**config.mk**
```make
export PLATFORM = asap7
export DESIGN_NAME = adder_flat
export DESIGN_NICKNAME = d
export VERILOG_FILES = /design/src/rtl/adder_if.sv /design/src/rtl/adder.sv /design/src/flat_wrapper.sv
export SDC_FILE = /design/constraint.sdc
export NUM_CORES = 1
export LEC_CHECK = 0
export BUFFER_PORTS_ARGS = -buffer_cell BUFx2_ASAP7_75t_R
export CAP_MARGIN = 10
export CORE_MARGIN = 1.2
export CORE_UTILIZATION = 54
export CORNER = BC
export DETAILED_ROUTE_END_ITERATION = 8
export GPL_ROUTABILITY_DRIVEN = 0
export PLACE_DENSITY = 0.89
export SLEW_MARGIN = 20
export SYNTH_ARGS = -nofsm -noshare
export SYNTH_HDL_FRONTEND = slang
export SYNTH_SLANG_ARGS = --single-unit
```
**constraint.sdc**
```tcl
# times in ps, capacitances in fF
create_clock -name clk -period 490 [get_ports clk]
set_input_delay 0 -clock clk [delete_from_list [all_inputs] [get_ports clk]]
set_output_delay 0 -clock clk [all_outputs]
set_load 0.5 [all_outputs]
```
**src/rtl/adder_if.sv**
```systemverilog
// Operand/result bundle for the registered CLA adder.
// The master drives the operands; the slave (the adder) returns the registered result and flags.
interface adder_if #(
    parameter int WIDTH = 32
);
    logic [WIDTH-1:0] a;
    logic [WIDTH-1:0] b;
    logic [WIDTH-1:0] sum;
    logic             carry_out;
    logic             overflow;
    logic             zero;

    modport master (
        output a,
        output b,
        input  sum,
        input  carry_out,
        input  overflow,
        input  zero
    );

    modport slave (
        input  a,
        input  b,
        output sum,
        output carry_out,
        output overflow,
        output zero
    );
endinterface

```
**src/rtl/adder.sv**
```systemverilog
// Single-cycle registered adder built from 4-bit carry-lookahead groups with a flattened
// group-level lookahead; sum, carry, signed overflow and zero are all registered together.
module adder #(
    parameter int WIDTH = 32
) (
    input  logic  clk,
    input  logic  rst,
    adder_if.slave bus
);
    localparam int NG = (WIDTH + 3) / 4;
    localparam int PW = NG * 4;

    function automatic logic grp_gen(input logic [3:0] g, input logic [3:0] p);
        return g[3] | (p[3] & g[2]) | (p[3] & p[2] & g[1]) | (p[3] & p[2] & p[1] & g[0]);
    endfunction

    function automatic logic [3:0] grp_carry(input logic [3:0] g, input logic [3:0] p,
                                             input logic ci);
        logic [3:0] c;
        c[0] = ci;
        c[1] = g[0] | (p[0] & ci);
        c[2] = g[1] | (p[1] & g[0]) | (p[1] & p[0] & ci);
        c[3] = g[2] | (p[2] & g[1]) | (p[2] & p[1] & g[0]) | (p[2] & p[1] & p[0] & ci);
        return c;
    endfunction

    logic [PW-1:0]    w_g;
    logic [PW-1:0]    w_p;
    logic [PW-1:0]    w_c;
    logic [NG-1:0]    w_gg;
    logic [NG-1:0]    w_gp;
    logic [NG:0]      w_cg;
    logic [WIDTH-1:0] w_sum;
    logic             w_ovf;

    logic [WIDTH-1:0] r_sum_p1;
    logic             r_cout_p1;
    logic             r_ovf_p1;
    logic             r_zero_p1;

    // Stage p0: combinational CLA on the live operands
    always_comb begin
        logic w_term;
        logic w_prod;
        // Padding bits above WIDTH propagate without generating, so a truncated top
        // group passes its real carry straight through to the group carry-out.
        w_g = '0;
        w_p = '1;
        w_g[WIDTH-1:0] = bus.a & bus.b;
        w_p[WIDTH-1:0] = bus.a ^ bus.b;

        w_gg = '0;
        w_gp = '0;
        for (int k = 0; k < NG; k++) begin
            w_gg[k] = grp_gen(w_g[4*k +: 4], w_p[4*k +: 4]);
            w_gp[k] = &w_p[4*k +: 4];
        end

        // Each group carry is a flat OR of generate terms gated by higher propagates.
        w_cg = '0;
        for (int k = 0; k < NG; k++) begin
            w_term = 1'b0;
            for (int j = 0; j <= k; j++) begin
                w_prod = w_gg[j];
                for (int m = j + 1; m <= k; m++) begin
                    w_prod = w_prod & w_gp[m];
                end
                w_term = w_term | w_prod;
            end
            w_cg[k+1] = w_term;
        end

        w_c = '0;
        for (int k = 0; k < NG; k++) begin
            w_c[4*k +: 4] = grp_carry(w_g[4*k +: 4], w_p[4*k +: 4], w_cg[k]);
        end

        w_sum = w_p[WIDTH-1:0] ^ w_c[WIDTH-1:0];
        w_ovf = (bus.a[WIDTH-1] == bus.b[WIDTH-1]) && (w_sum[WIDTH-1] != bus.a[WIDTH-1]);
    end

    // Stage p1: result and flags captured together from one operand pair
    always_ff @(posedge clk) begin
        if (rst) begin
            r_sum_p1  <= '0;
            r_cout_p1 <= 1'b0;
            r_ovf_p1  <= 1'b0;
            r_zero_p1 <= 1'b1;
        end else begin
            r_sum_p1  <= w_sum;
            r_cout_p1 <= w_cg[NG];
            r_ovf_p1  <= w_ovf;
            r_zero_p1 <= ~|w_sum;
        end
    end

    assign bus.sum       = r_sum_p1;
    assign bus.carry_out = r_cout_p1;
    assign bus.overflow  = r_ovf_p1;
    assign bus.zero      = r_zero_p1;
endmodule

```
**src/flat_wrapper.sv**
```systemverilog
// flat-port wrapper written by rule: the top's interface ports become plain ports
module adder_flat 
#(
    parameter int WIDTH = 32
)
  (clk, rst, bus_a, bus_b, bus_sum, bus_carry_out, bus_overflow, bus_zero);
  adder_if #(.WIDTH(WIDTH)) bus_i ();
  input  logic clk;
  input  logic rst;
  input wire logic [$bits(bus_i.a)-1:0] bus_a;
  input wire logic [$bits(bus_i.b)-1:0] bus_b;
  output wire logic [$bits(bus_i.sum)-1:0] bus_sum;
  output wire logic [$bits(bus_i.carry_out)-1:0] bus_carry_out;
  output wire logic [$bits(bus_i.overflow)-1:0] bus_overflow;
  output wire logic [$bits(bus_i.zero)-1:0] bus_zero;
  assign bus_i.a = bus_a;
  assign bus_i.b = bus_b;
  assign bus_sum = bus_i.sum;
  assign bus_carry_out = bus_i.carry_out;
  assign bus_overflow = bus_i.overflow;
  assign bus_zero = bus_i.zero;
  adder #(.WIDTH(WIDTH)) u_core (.clk(clk), .rst(rst), .bus(bus_i));
endmodule
```
# Word-level counts from Yosys, hierarchy flattened
# Index checks and enable logic that the tools add are counted.
totals:
  inputBits: 66
  output_inout_bits: 35
  word_cells: 251
  reg_bits: 35
classes:
  bitwise: 235
  n_reduce_logical: 10
  n_eq_ne: 2
ops:
  columns: ["op", "count"]
  rows:
  - ["$and A1 B1 Y1", 135]
  - ["$or A1 B1 Y1", 97]
  - ["$xor A32 B32 Y32", 2]
  - ["$and A32 B32 Y32", 1]
  - ["$reduce_or A32 Y1", 1]
  - ["$reduce_and A4 Y1", 7]
  - ["$eq A1 B1 Y1", 1]
  - ["$logic_and A1 B1 Y1", 1]
  - ["$logic_not A1 Y1", 1]
  - ["$ne A1 B1 Y1", 1]

# Longest topological paths before layout
# Gate-level depths: netlist (run 1).
depth:
  word_depth: 22
  depth_mapped: 18
  mapped_depth_nobuf: 17

# Worst setup path after synthesis (run 1)
# Ideal clock, no wire load.
synth_path:
  path_kind: "input port to flip-flop"
  start: "input bus_b[22]"
  end: "register u_core.r_zero_p1, in the netlist u_core.bus.zero"
  cell_stages: 18
  arrival_ps: 367.0
  path_buffers: 1
  path_slack_ps: 107.8
  t_required_ps: 474.8
  setup_time_ps: 15.2
  path_cell_list: "BUFx3 -> XOR2x2 -> AND3x2 -> AND2x4 -> AND3x1 -> OA31x2 -> AO21x1 -> INVx1 -> FAx1 -> OR3x1 -> NOR2x1 -> AND5x1 -> NAND3x1 -> OR4x1 -> OR5x1 -> NOR2x1 -> AND5x1 -> AO31x2"
synth_between:
  elab_cells_between_ends: 56
  classes_between: "bitwise: 53; reduce/logical: 3"
synth_lines:
  columns: ["item", "line", "source"]
  rows:
  - ["start: declaration", "flat_wrapper.sv:11", "input wire logic [$bits(bus_i.b)-1:0] bus_b;"]
  - ["$xor A32 B32 Y32", "adder.sv:50", "w_p[WIDTH-1:0] = bus.a ^ bus.b;"]
  - ["$reduce_and A4 Y1", "adder.sv:56", "w_gp[k] = &w_p[4*k +: 4];"]
  - ["$and A1 B1 Y1 (2 in series)", "adder.sv:66", "w_prod = w_prod & w_gp[m];"]
  - ["$or A1 B1 Y1 (4 in series)", "adder.sv:68", "w_term = w_term | w_prod;"]
  - ["$or A1 B1 Y1 * (2 in series)", "adder.sv:68", null]
  - ["$xor A32 B32 Y32 *", "adder.sv:78", "w_sum = w_p[WIDTH-1:0] ^ w_c[WIDTH-1:0];"]
  - ["named net u_core.w_sum[28]", "adder.sv:33", "logic [WIDTH-1:0] w_sum;"]
  - ["$reduce_or A32 Y1 *", "adder.sv:93", "r_zero_p1 <= ~|w_sum;"]
  - ["$logic_not A1 Y1 *", "adder.sv:93", null]
  - ["end signal: assignment", "adder.sv:93", null]
  - ["end: declaration", "adder.sv:39", "logic r_zero_p1;"]
# The timed path passes the listed nets; every way through them passes the cells marked *.
# A chain may end at the register's enable or synchronous reset.

# Worst setup path in the final report (run 1)
layout_path:
  start: "input bus_b[6]"
  end: "register u_core.r_zero_p1, in the netlist u_core.bus.zero"
layout_between:
  elab_cells_between_ends: 90
  classes_between: "bitwise: 87; reduce/logical: 3"
layout_lines:
  columns: ["item", "line", "source"]
  rows:
  - ["$and A32 B32 Y32 or $xor A32 B32 Y32 (tied branches)", "adder.sv:49, adder.sv:50", null]
  - ["$and A1 B1 Y1", "adder.sv:14", "return g[3] | (p[3] & g[2]) | (p[3] & p[2] & g[1]) | (p[3] & p[2] & p[1] & g[0]);"]
  - ["$or A1 B1 Y1 or $and A1 B1 Y1 (tied branches) (2 in series)", "adder.sv:14", null]
  - ["$or A1 B1 Y1", "adder.sv:14", null]
  - ["$and A1 B1 Y1 (5 in series)", "adder.sv:66", null]
  - ["$or A1 B1 Y1 * (6 in series)", "adder.sv:68", null]
  - ["$xor A32 B32 Y32 *", "adder.sv:78", null]
  - ["named net u_core.w_sum[28]", "adder.sv:33", null]
  - ["$reduce_or A32 Y1 *", "adder.sv:93", null]
  - ["$logic_not A1 Y1 *", "adder.sv:93", null]
# Marked as above.

==> reports/results.tsv, run 1 <==
metric	value	unit
Post-CTS Setup Inserts	0	
Slowest-stage cell, CP	FAx1	
Placed Area	53.8	um2
sequential fraction of design power	29.8	%
WL M3	456	um
VDD IR max	3.61	mV
DRT Wirelength	913	um
M2 wire length	318	um
Final TNS setup	0	ps
vias	3496	
relative slew slack	72.4	%
core area	80.8	um2
post-synthesis sequential area ratio	22.6	%
I/O Buffers	100	
Vias per Instance	6.29	
most frequent cells in the layout	127 x BUFx2, 63 x INVx1, 35 x DFFHQNx1, 33 x AND2x2, 28 x XOR2x2	
Max Fclk	2.66	GHz
Mapped Nets	441	
FFs w/ async S/R, synth	0	%
most common cell after layout, fill and taps aside	BUFx2	
# IOs	101	
RSZ-0062 raised after global routing	no	
WS Path Type	input port to register	
Root Driver	BUFx2	
grt ovf	0	
Final Hold Fails	0	
FF+latch count, synth	35	
Req. time, crit path	520	ps
CTS tree	done	
Max Buffers Root-to-Sink	2	
die height	11.5	um
Area Overhead vs Synth	25.9	%
vias in the first global route	3421	
ant diodes	0	
Fin Hold WS	1.40	ps
P_sw	0.000127	W
Int Power	0.000313	W
Clk pin slew, worst setup/hold paths	26	ps
DR pass1 iterations	4	
startpoint types	input port	
CP Buf/Inv Count	2	
Worst Path Max Fanout	7	
H-tree depth	2	
# rows	33	
crit end category	register	
max layer used	M5	
Final WS setup	114	ps
Synth Instances	367	
CP Cell Sequence	BUFx2, XOR2x2, AND4x1, AND4x2, OA21x2, OA21x2, AO21x1, INVx1, FAx1, OR3x1, NOR2x1, AND5x1, NAND3x1, OR4x1, OR5x1, NOR2x1, AND5x1, AO31x2	
Post-Syn Area	45.2	um2
Critical Path AT	406	ps
Comb pwr share	42.7	%
Crit path max-delay family	simple AND/OR/NAND/NOR gates	
Critical Path Max Stage Delay	40	ps
Final #Nets	563	
Die Wd	11.5	um
ratio of cells with drive above 1 in the final layout	55.9	%
post-DP HPWL	793	um
largest net degree at the start of global routing	20	
leakage	38.1	nW
total power	0.000440	W
Tmin final	376	ps
predominant post-synthesis flop cell	DFFHQNx1	
Worst Hold Class	input port to register	
number of remaining DRC errors	0	
antenna-violating nets left	0	
pre-CTS WS	74.2	ps
Worst Tran Pin Value	88.4	ps
status	finished clean	
Syn Area/Cell	0.123	um2
synth unique cells	41	
final slew viol count	0	
WL M4	86	um
Initial Util	55.9	%
Warnings, synthesis	1	
power per standard cell area	7740	nW/um2
period utilization	76.6	%
Clock Sinks	35	
MaxCap Viol Count	0	
FILL cells	381	
post-route cell area	56.9	um2
Final setup viols	0	
Sw Ratio	28.9	%
CTS Buf Count	5	
first-pass GRT wire length	1.50	mm
Clock Power Share	27.5	%
Initial DRC Count	100	
Die Area	133	um2
total track usage	8.29	%
routed len/inst	1.64	um
==> path summary, 6_finish.rpt <==
kind	from	end	depth (start not counted)
setup / recovery	bus_b[6]	u_core.bus.zero	18
hold / removal	bus_a[6]	u_core.bus.sum[7]	4
==> cell type report <==
class / instances / area (um2) / share of cell area (%)
Sequential cell: 35 / 10.2 / 17.9
Timing Repair Buffer: 122 / 8.89 / 15.6
Clock buffer: 8 / 1.47 / 2.59
Multi-Input combinational cell: 262 / 31.6 / 55.6
Tap cell: 66 / 1.92 / 3.38
Inverter: 63 / 2.76 / 4.84
==> logic make-up (layout without fill, tap and decap cells) <==
family / after synthesis / in the layout / synth area share, %
adder cells (fa/ha/maj): 27 / 27 / 9.13
AO/OA/AOI/OAI: 67 / 67 / 19.1
buffers and inverters: 70 / 193 / 7.39
XOR/XNOR: 48 / 48 / 17.2
AND/OR/NAND/NOR: 120 / 120 / 24.6
flip-flops: 35 / 35 / 22.6
==> state kept, by name, indices dropped and copies added (netlist names) <==
| signal | count |
|---|---|
| u_core.bus.sum | 32 |
| u_core.bus.overflow | 1 |
| u_core.bus.carry_out | 1 |
| u_core.bus.zero | 1 |
==> layer usage <==
layer,vias up,track usage (%)
M7,-,0
M6,0,0
M5,0,3.02
M4,56,2.63
M3,203,17.3
M2,1804,17.2
M1,1433,-
==> cell usage after synthesis, types with 4 or more instances <==
library cell | number | area share (%)
AND2x2 | 33 | 6.4
AND3x1 | 9 | 1.7
AND4x1 | 4 | 0.90
AO21x1 | 15 | 2.9
AO22x1 | 7 | 2.0
AO31x2 | 4 | 2.1
BUFx2 | 4 | 0.65
DFFHQNx1 | 35 | 23
FAx1 | 8 | 3.6
INVx1 | 63 | 6.1
MAJx2 | 19 | 5.5
NAND2x1 | 8 | 1.5
NOR2x1 | 27 | 5.2
OA211x2 | 9 | 2.3
OA21x2 | 13 | 2.9
OR2x2 | 7 | 1.4
OR3x1 | 14 | 2.7
OR4x1 | 4 | 0.90
XNOR2x2 | 16 | 5.7
XOR2x2 | 28 | 9.9
==> stage by stage <==
stage          std cells  utilization (%)
6_report             556             70.4
5_1_grt              556             70.4
4_1_cts              556             70.4
3_5_place_dp         526             66.6
3_3_place_gp         526             66.6
2_1_floorplan        367                -
==> power groups by stage <==
| stage | combinational [W] | clock (W) | sequential (W) |
|---|---|---|---|
| finish | 0.000188 | 0.000121 | 0.000131 |
| global route | 0.000196 | 0.000125 | 0.000132 |
| CTS | 0.000188 | 0.000121 | 0.000131 |
| detailed placement | 0.000181 | 0 | 0.000136 |
| global placement | 0.000178 | 0 | 0.000135 |
| floorplan | 0.000135 | 0 | 0.000135 |
==> repair_timing <==
| item | 4_1_cts | 5_1_grt |
|---|---|---|
| hold buffers | 22 | 0 |
| hold endpoints to repair | 22 | 0 |
| gates resized for setup | 0 | 0 |
Note: power is estimated with default switching activity, not from simulation.
==> run 2, diff against run 1 <==
clock period = 390 ps   (was 490 ps; I/O delays follow)
==> run 2 against run 1 <==
Effect of this change:
- power increased by 29%
- largest power group unchanged
- design area is 4.1% higher
- critical path type unchanged
- flip-flop and latch count did not move
- count of clock-buffer cells in the layout stayed put
- utilization is 2.8 points higher
==> reports/results.tsv, run 2 (synthesis results as in run 1) <==
metric	value	unit	change
period utilization	93.1	%	
Clock Sinks	35		unchanged
Die Area	133	um2	unchanged
post-route cell area	59.2	um2	was 56.9 um2
Final TNS setup	0	ps	unchanged
routed len/inst	1.66	um	was 1.64 um
Slowest-stage cell, CP	FAx1		unchanged
Critical Path Max Stage Delay	38	ps	was 40 ps
ratio of cells with drive above 1 in the final layout	58.1	%	was 55.9%
RSZ-0062 raised after global routing	no		unchanged
largest net degree at the start of global routing	20		unchanged
Critical Path AT	394	ps	was 406 ps
Clk pin slew, worst setup/hold paths	26	ps	about the same
Crit path max-delay family	simple AND/OR/NAND/NOR gates		unchanged
Max Buffers Root-to-Sink	2		unchanged
most common cell after layout, fill and taps aside	BUFx2		unchanged
Worst Tran Pin Value	91.8	ps	was 88.4 ps
pre-CTS WS	-14.9	ps	was 74.2 ps
core area	80.8	um2	unchanged
CTS tree	done		unchanged
power per standard cell area	9570	nW/um2	was 7740 nW/um2
total track usage	9.04	%	was 8.29%
Root Driver	BUFx2		unchanged
post-cts resize count	0		unchanged
Largest register FFs	32		unchanged
VDD IR max	4.16	mV	was 3.61 mV
most frequent cells in the layout	125 x BUFx2, 63 x INVx1, 35 x DFFHQNx1, 33 x AND2x2		was 127 x BUFx2, 63 x INVx1, 35 x DFFHQNx1, 33 x AND2x2, 28 x XOR2x2
WS Path Type	input port to register		unchanged
DR pass1 iterations	6		was 4
Tmin final	363	ps	
grt ovf	0		unchanged
Vias per Instance	6.25		was 6.29
die height	11.5	um	unchanged
antenna-violating nets left	0		unchanged
Worst Path Max Fanout	4		was 7
Initial Util	55.9	%	unchanged
# IOs	101		unchanged
status	finished clean		unchanged
startpoint types	input port		unchanged
Area Overhead vs Synth	31.0	%	was 25.9%
Seq. cell area	10.2	um2	unchanged
Final #Nets	589		was 563
Final WS setup	27.0	ps	was 114 ps
ant diodes	0		unchanged
DRT Wirelength	966	um	was 913 um
vias	3636		was 3496
number of remaining DRC errors	0		unchanged
crit end category	register		unchanged
vias in the first global route	3667		was 3421
first-pass GRT wire length	1.61	mm	was 1.50 mm
footprint of the multi-input gates	31.6	um2	unchanged
CP Cell Sequence	BUFx2, AO22x2, OA211x2, OA211x2, OAI21x1, NAND2x1, AO21x1, AOI21x1, FAx1, OR4x1, NOR2x1, AND5x1, NAND3x1, OR4x1, OR5x1, NOR2x1, AND5x1, AO31x2		was BUFx2, XOR2x2, AND4x1, AND4x2, OA21x2, OA21x2, AO21x1, INVx1, FAx1, OR3x1, NOR2x1, AND5x1, NAND3x1, OR4x1, OR5x1, NOR2x1, AND5x1, AO31x2
Req. time, crit path	421	ps	was 520 ps
CP Buf/Inv Count	1		was 2
Initial DRC Count	57		was 100
Max Fclk	2.75	GHz	
Post-CTS Setup Inserts	0		unchanged
total power	0.000567	W	was 0.000440 W
post-DP HPWL	840	um	was 793 um
Final setup viols	0		unchanged
Core Util, Final	73.2	%	was 70.4%
FILL cells	418		was 381
I/O Buffers	100		unchanged
MaxCap Viol Count	0		unchanged
Placed Area	56.2	um2	was 53.8 um2
Die Wd	11.5	um	unchanged
H-tree depth	2		unchanged
final slew viol count	0		unchanged
leakage	40.0	nW	was 38.1 nW
Final Hold Fails	0		unchanged
relative slew slack	71.3	%	was 72.4%
CTS Buf Count	5		unchanged
Worst Hold Class	input port to register		unchanged
# rows	33		unchanged
[run 2: changes by cell type in the layout (fill, tap and decap cells not counted)]
cell,previous run,this run
BUFx3,0,28
BUFx2,127,125
[run 2: power breakdown]
part | total (W) | internal (W) | switching, W
Clock | 0.000154 | 0.000103 | 0.0000510
Combinational | 0.000248 | 0.000140 | 0.000108
Sequential | 0.000165 | 0.000160 | 0.00000525
[run 2: final timing paths]
path                  start                  to  slack [ps]  cells past startpoint
hold / removal    bus_b[24]  u_core.bus.sum[24]         0.3                      4
setup / recovery   bus_a[5]     u_core.bus.zero          27                     18
[run 2: metrics by stage]
step / std cells / hold slack, ps
2_1_floorplan: 367 / 11.5
3_3_place_gp: 554 / 28.1
3_5_place_dp: 554 / 28.5
4_1_cts: 582 / 0.675
5_1_grt: 582 / 0.930
6_report: 582 / 0.267
[run 2: area by class of cell]
class                      instances  share of cell area, %
multi-input combinational        262                   53.4
timing repair buffer             148                   18.9
sequential                        35                   17.2
inverter                          63                   4.66
tap                               66                   3.25
clock buffer                       8                   2.49
[run 2: layer usage]
layer  up-vias  GRT usage (%)  wire, um
M1        1487              -         -
M2        1862           17.7       324
M7           -              0         0
M4          70           2.57        94
M3         217           19.3       479
M5           0           4.21        67
M6           0              0         0
[run 2: repair_timing]
action | 4_1_cts | 5_1_grt
hold buffers | 20 | 0
endpoints found under the hold margin | 22 | 0
setup endpoints to repair | 0 | 0
==> run 3, diff against run 2 <==
CORE_UTILIZATION = 58   (was 54)
CTS_CLUSTER_SIZE = 10   (was unset)
PLACE_DENSITY = 0.94   (was 0.89)
clock period = 425 ps   (was 390 ps; I/O delays follow)
==> run 3 against run 2 <==
Effect of this change:
- sequential share of layout area rose by 0.74 points
- first-iteration DRC count grew 42%
- design area fell by 4.1%
- sequential power is 8% lower
- critical path type unchanged
- utilization is 1.9 points higher
- critical path depth unchanged
- power fell by 10%
- final cell count is 5.0% lower
==> reports/results.tsv, run 3 (synthesis results as in run 1) <==
metric	value	unit	change
Int Power	0.000360	W	was 0.000402 W
Worst Path Max Fanout	4		unchanged
Final WS setup	46.7	ps	was 27.0 ps
P_sw	0.000149	W	was 0.000164 W
Clk pin slew, worst setup/hold paths	26	ps	about the same
Area Overhead vs Synth	25.7	%	was 31.0%
sequential fraction of design power	29.8	%	was 29.1%
Final TNS setup	0	ps	unchanged
post-DP HPWL	799	um	was 840 um
FILL cells	350		was 418
final slew viol count	0		unchanged
ratio of cells with drive above 1 in the final layout	55.8	%	was 58.1%
WS Path Type	input port to register		unchanged
DR pass1 iterations	3		was 6
status	finished clean		unchanged
MaxCap Viol Count	0		unchanged
Slowest-stage cell, CP	FAx1		unchanged
Max Buffers Root-to-Sink	2		unchanged
# rows	32		was 33
number of remaining DRC errors	0		unchanged
Clock Power Share	27.6	%	was 27.1%
Comb pwr share	42.6	%	was 43.7%
total track usage	9.84	%	was 9.04%
Final setup viols	0		unchanged
Req. time, crit path	455	ps	was 421 ps
Max Fclk	2.64	GHz	
most frequent cells in the layout	125 x BUFx2, 63 x INVx1, 35 x DFFHQNx1, 33 x AND2x2, 28 x XOR2x2		was 125 x BUFx2, 63 x INVx1, 35 x DFFHQNx1, 33 x AND2x2
power per standard cell area	8960	nW/um2	was 9570 nW/um2
Die Wd	11.2	um	was 11.5 um
Initial Util	59.8	%	was 55.9%
grt ovf	0		unchanged
die height	11.2	um	was 11.5 um
CTS tree	done		unchanged
startpoint types	input port		unchanged
# IOs	101		unchanged
vias	3586		was 3636
leakage	38.1	nW	was 40.0 nW
Root Driver	BUFx2		unchanged
DRT Wirelength	993	um	was 966 um
Critical Path Max Stage Delay	41	ps	was 38 ps
Vias per Instance	6.48		was 6.25
Post-CTS Setup Inserts	0		unchanged
antenna-violating nets left	0		unchanged
period utilization	89.0	%	
pre-CTS WS	6.16	ps	was -14.9 ps
Final #Nets	562		was 589
CTS Buf Count	5		unchanged
Fin Hold WS	1.25	ps	was 0.267 ps
I/O Buffers	100		unchanged
Sw Ratio	29.2	%	was 28.9%
relative slew slack	73.0	%	was 71.3%
H-tree depth	2		unchanged
largest net degree at the start of global routing	20		unchanged
CP Cell Sequence	BUFx2, XOR2x2, AND4x1, AND4x2, OAI21x1, NAND2x1, AO21x1, AOI21x1, FAx1, OR4x1, NOR2x1, AND5x1, NAND3x1, OR4x1, OR5x1, NOR2x1, AND5x1, AO31x2		was BUFx2, AO22x2, OA211x2, OA211x2, OAI21x1, NAND2x1, AO21x1, AOI21x1, FAx1, OR4x1, NOR2x1, AND5x1, NAND3x1, OR4x1, OR5x1, NOR2x1, AND5x1, AO31x2
Critical Path AT	409	ps	was 394 ps
Clock Sinks	35		unchanged
first-pass GRT wire length	1.61	mm	about the same
Worst Hold Class	input port to register		unchanged
Largest register FFs	32		unchanged
ant diodes	0		unchanged
Worst Tran Pin Value	86.3	ps	was 91.8 ps
vias in the first global route	3557		was 3667
routed len/inst	1.80	um	was 1.66 um
most common cell after layout, fill and taps aside	BUFx2		unchanged
Die Area	126	um2	was 133 um2
crit end category	register		unchanged
Initial DRC Count	81		was 57
Tmin final	378	ps	
RSZ-0062 raised after global routing	no		unchanged
total power	0.000508	W	was 0.000567 W
VDD IR max	3.94	mV	was 4.16 mV
Final Hold Fails	0		unchanged
core area	75.6	um2	was 80.8 um2
## run 3: changes by cell type in the layout (fill, tap and decap cells not counted)
cell   previous run  this run
BUFx3            28         1
## run 3: layout make-up
class	count	area (um2)	share of cell area, %
flip-flops and latches	35	10.2	18.0
clock buffers	8	1.47	2.59
repair buffers	121	8.84	15.6
inverters	63	2.76	4.85
multi-input cells	262	31.6	55.7
well taps	64	1.87	3.29
## run 3: per-stage QoR
stage / utilization, % / cells / area [um2]
final: 75.1 / 553 / 56.8
after global routing: 75.1 / 553 / 56.8
after CTS: 75.1 / 553 / 56.8
after detailed placement: 71.2 / 525 / 53.8
after global placement: 71.2 / 525 / 53.8
after floorplan: - / 367 / 45.2
## run 3: final timing paths
| check | start | to | slack, ps | depth (start not counted) |
|---|---|---|---|---|
| worst max-delay path | bus_b[6] | u_core.bus.zero | 47 | 18 |
| worst min-delay path | bus_a[7] | u_core.bus.sum[7] | 1 | 4 |
## run 3: power by group through the flow
stage / Sequential (W) / Clock (W) / Combinational, W
floorplan: 0.000156 / 0 / 0.000156
global placement: 0.000156 / 0 / 0.000205
detailed placement: 0.000156 / 0 / 0.000209
CTS: 0.000151 / 0.000140 / 0.000216
global route: 0.000152 / 0.000144 / 0.000227
finish: 0.000152 / 0.000140 / 0.000217
## run 3: worst max-delay path: cells and delay by family
family / cells / cell delay, ps
AO/OA/AOI/OAI: 4 / 64
adder cells (fa/ha/maj): 1 / 41
XOR/XNOR: 1 / 27
AND/OR/NAND/NOR: 11 / 257
buffers and inverters: 1 / 15
## run 3: layer usage
metal / routed length, um / track usage [%] / vias up
M7: 0 / 0 / -
M6: 0 / 0 / 0
M1: - / - / 1431
M5: 63 / 4.06 / 0
M3: 530 / 22.3 / 210
M2: 304 / 18.1 / 1875
M4: 95 / 2.86 / 70
## run 3: timing repair
action                    CTS  global route
hold buffers               20             0
hold endpoints to repair   22             0
resized for setup           0             0
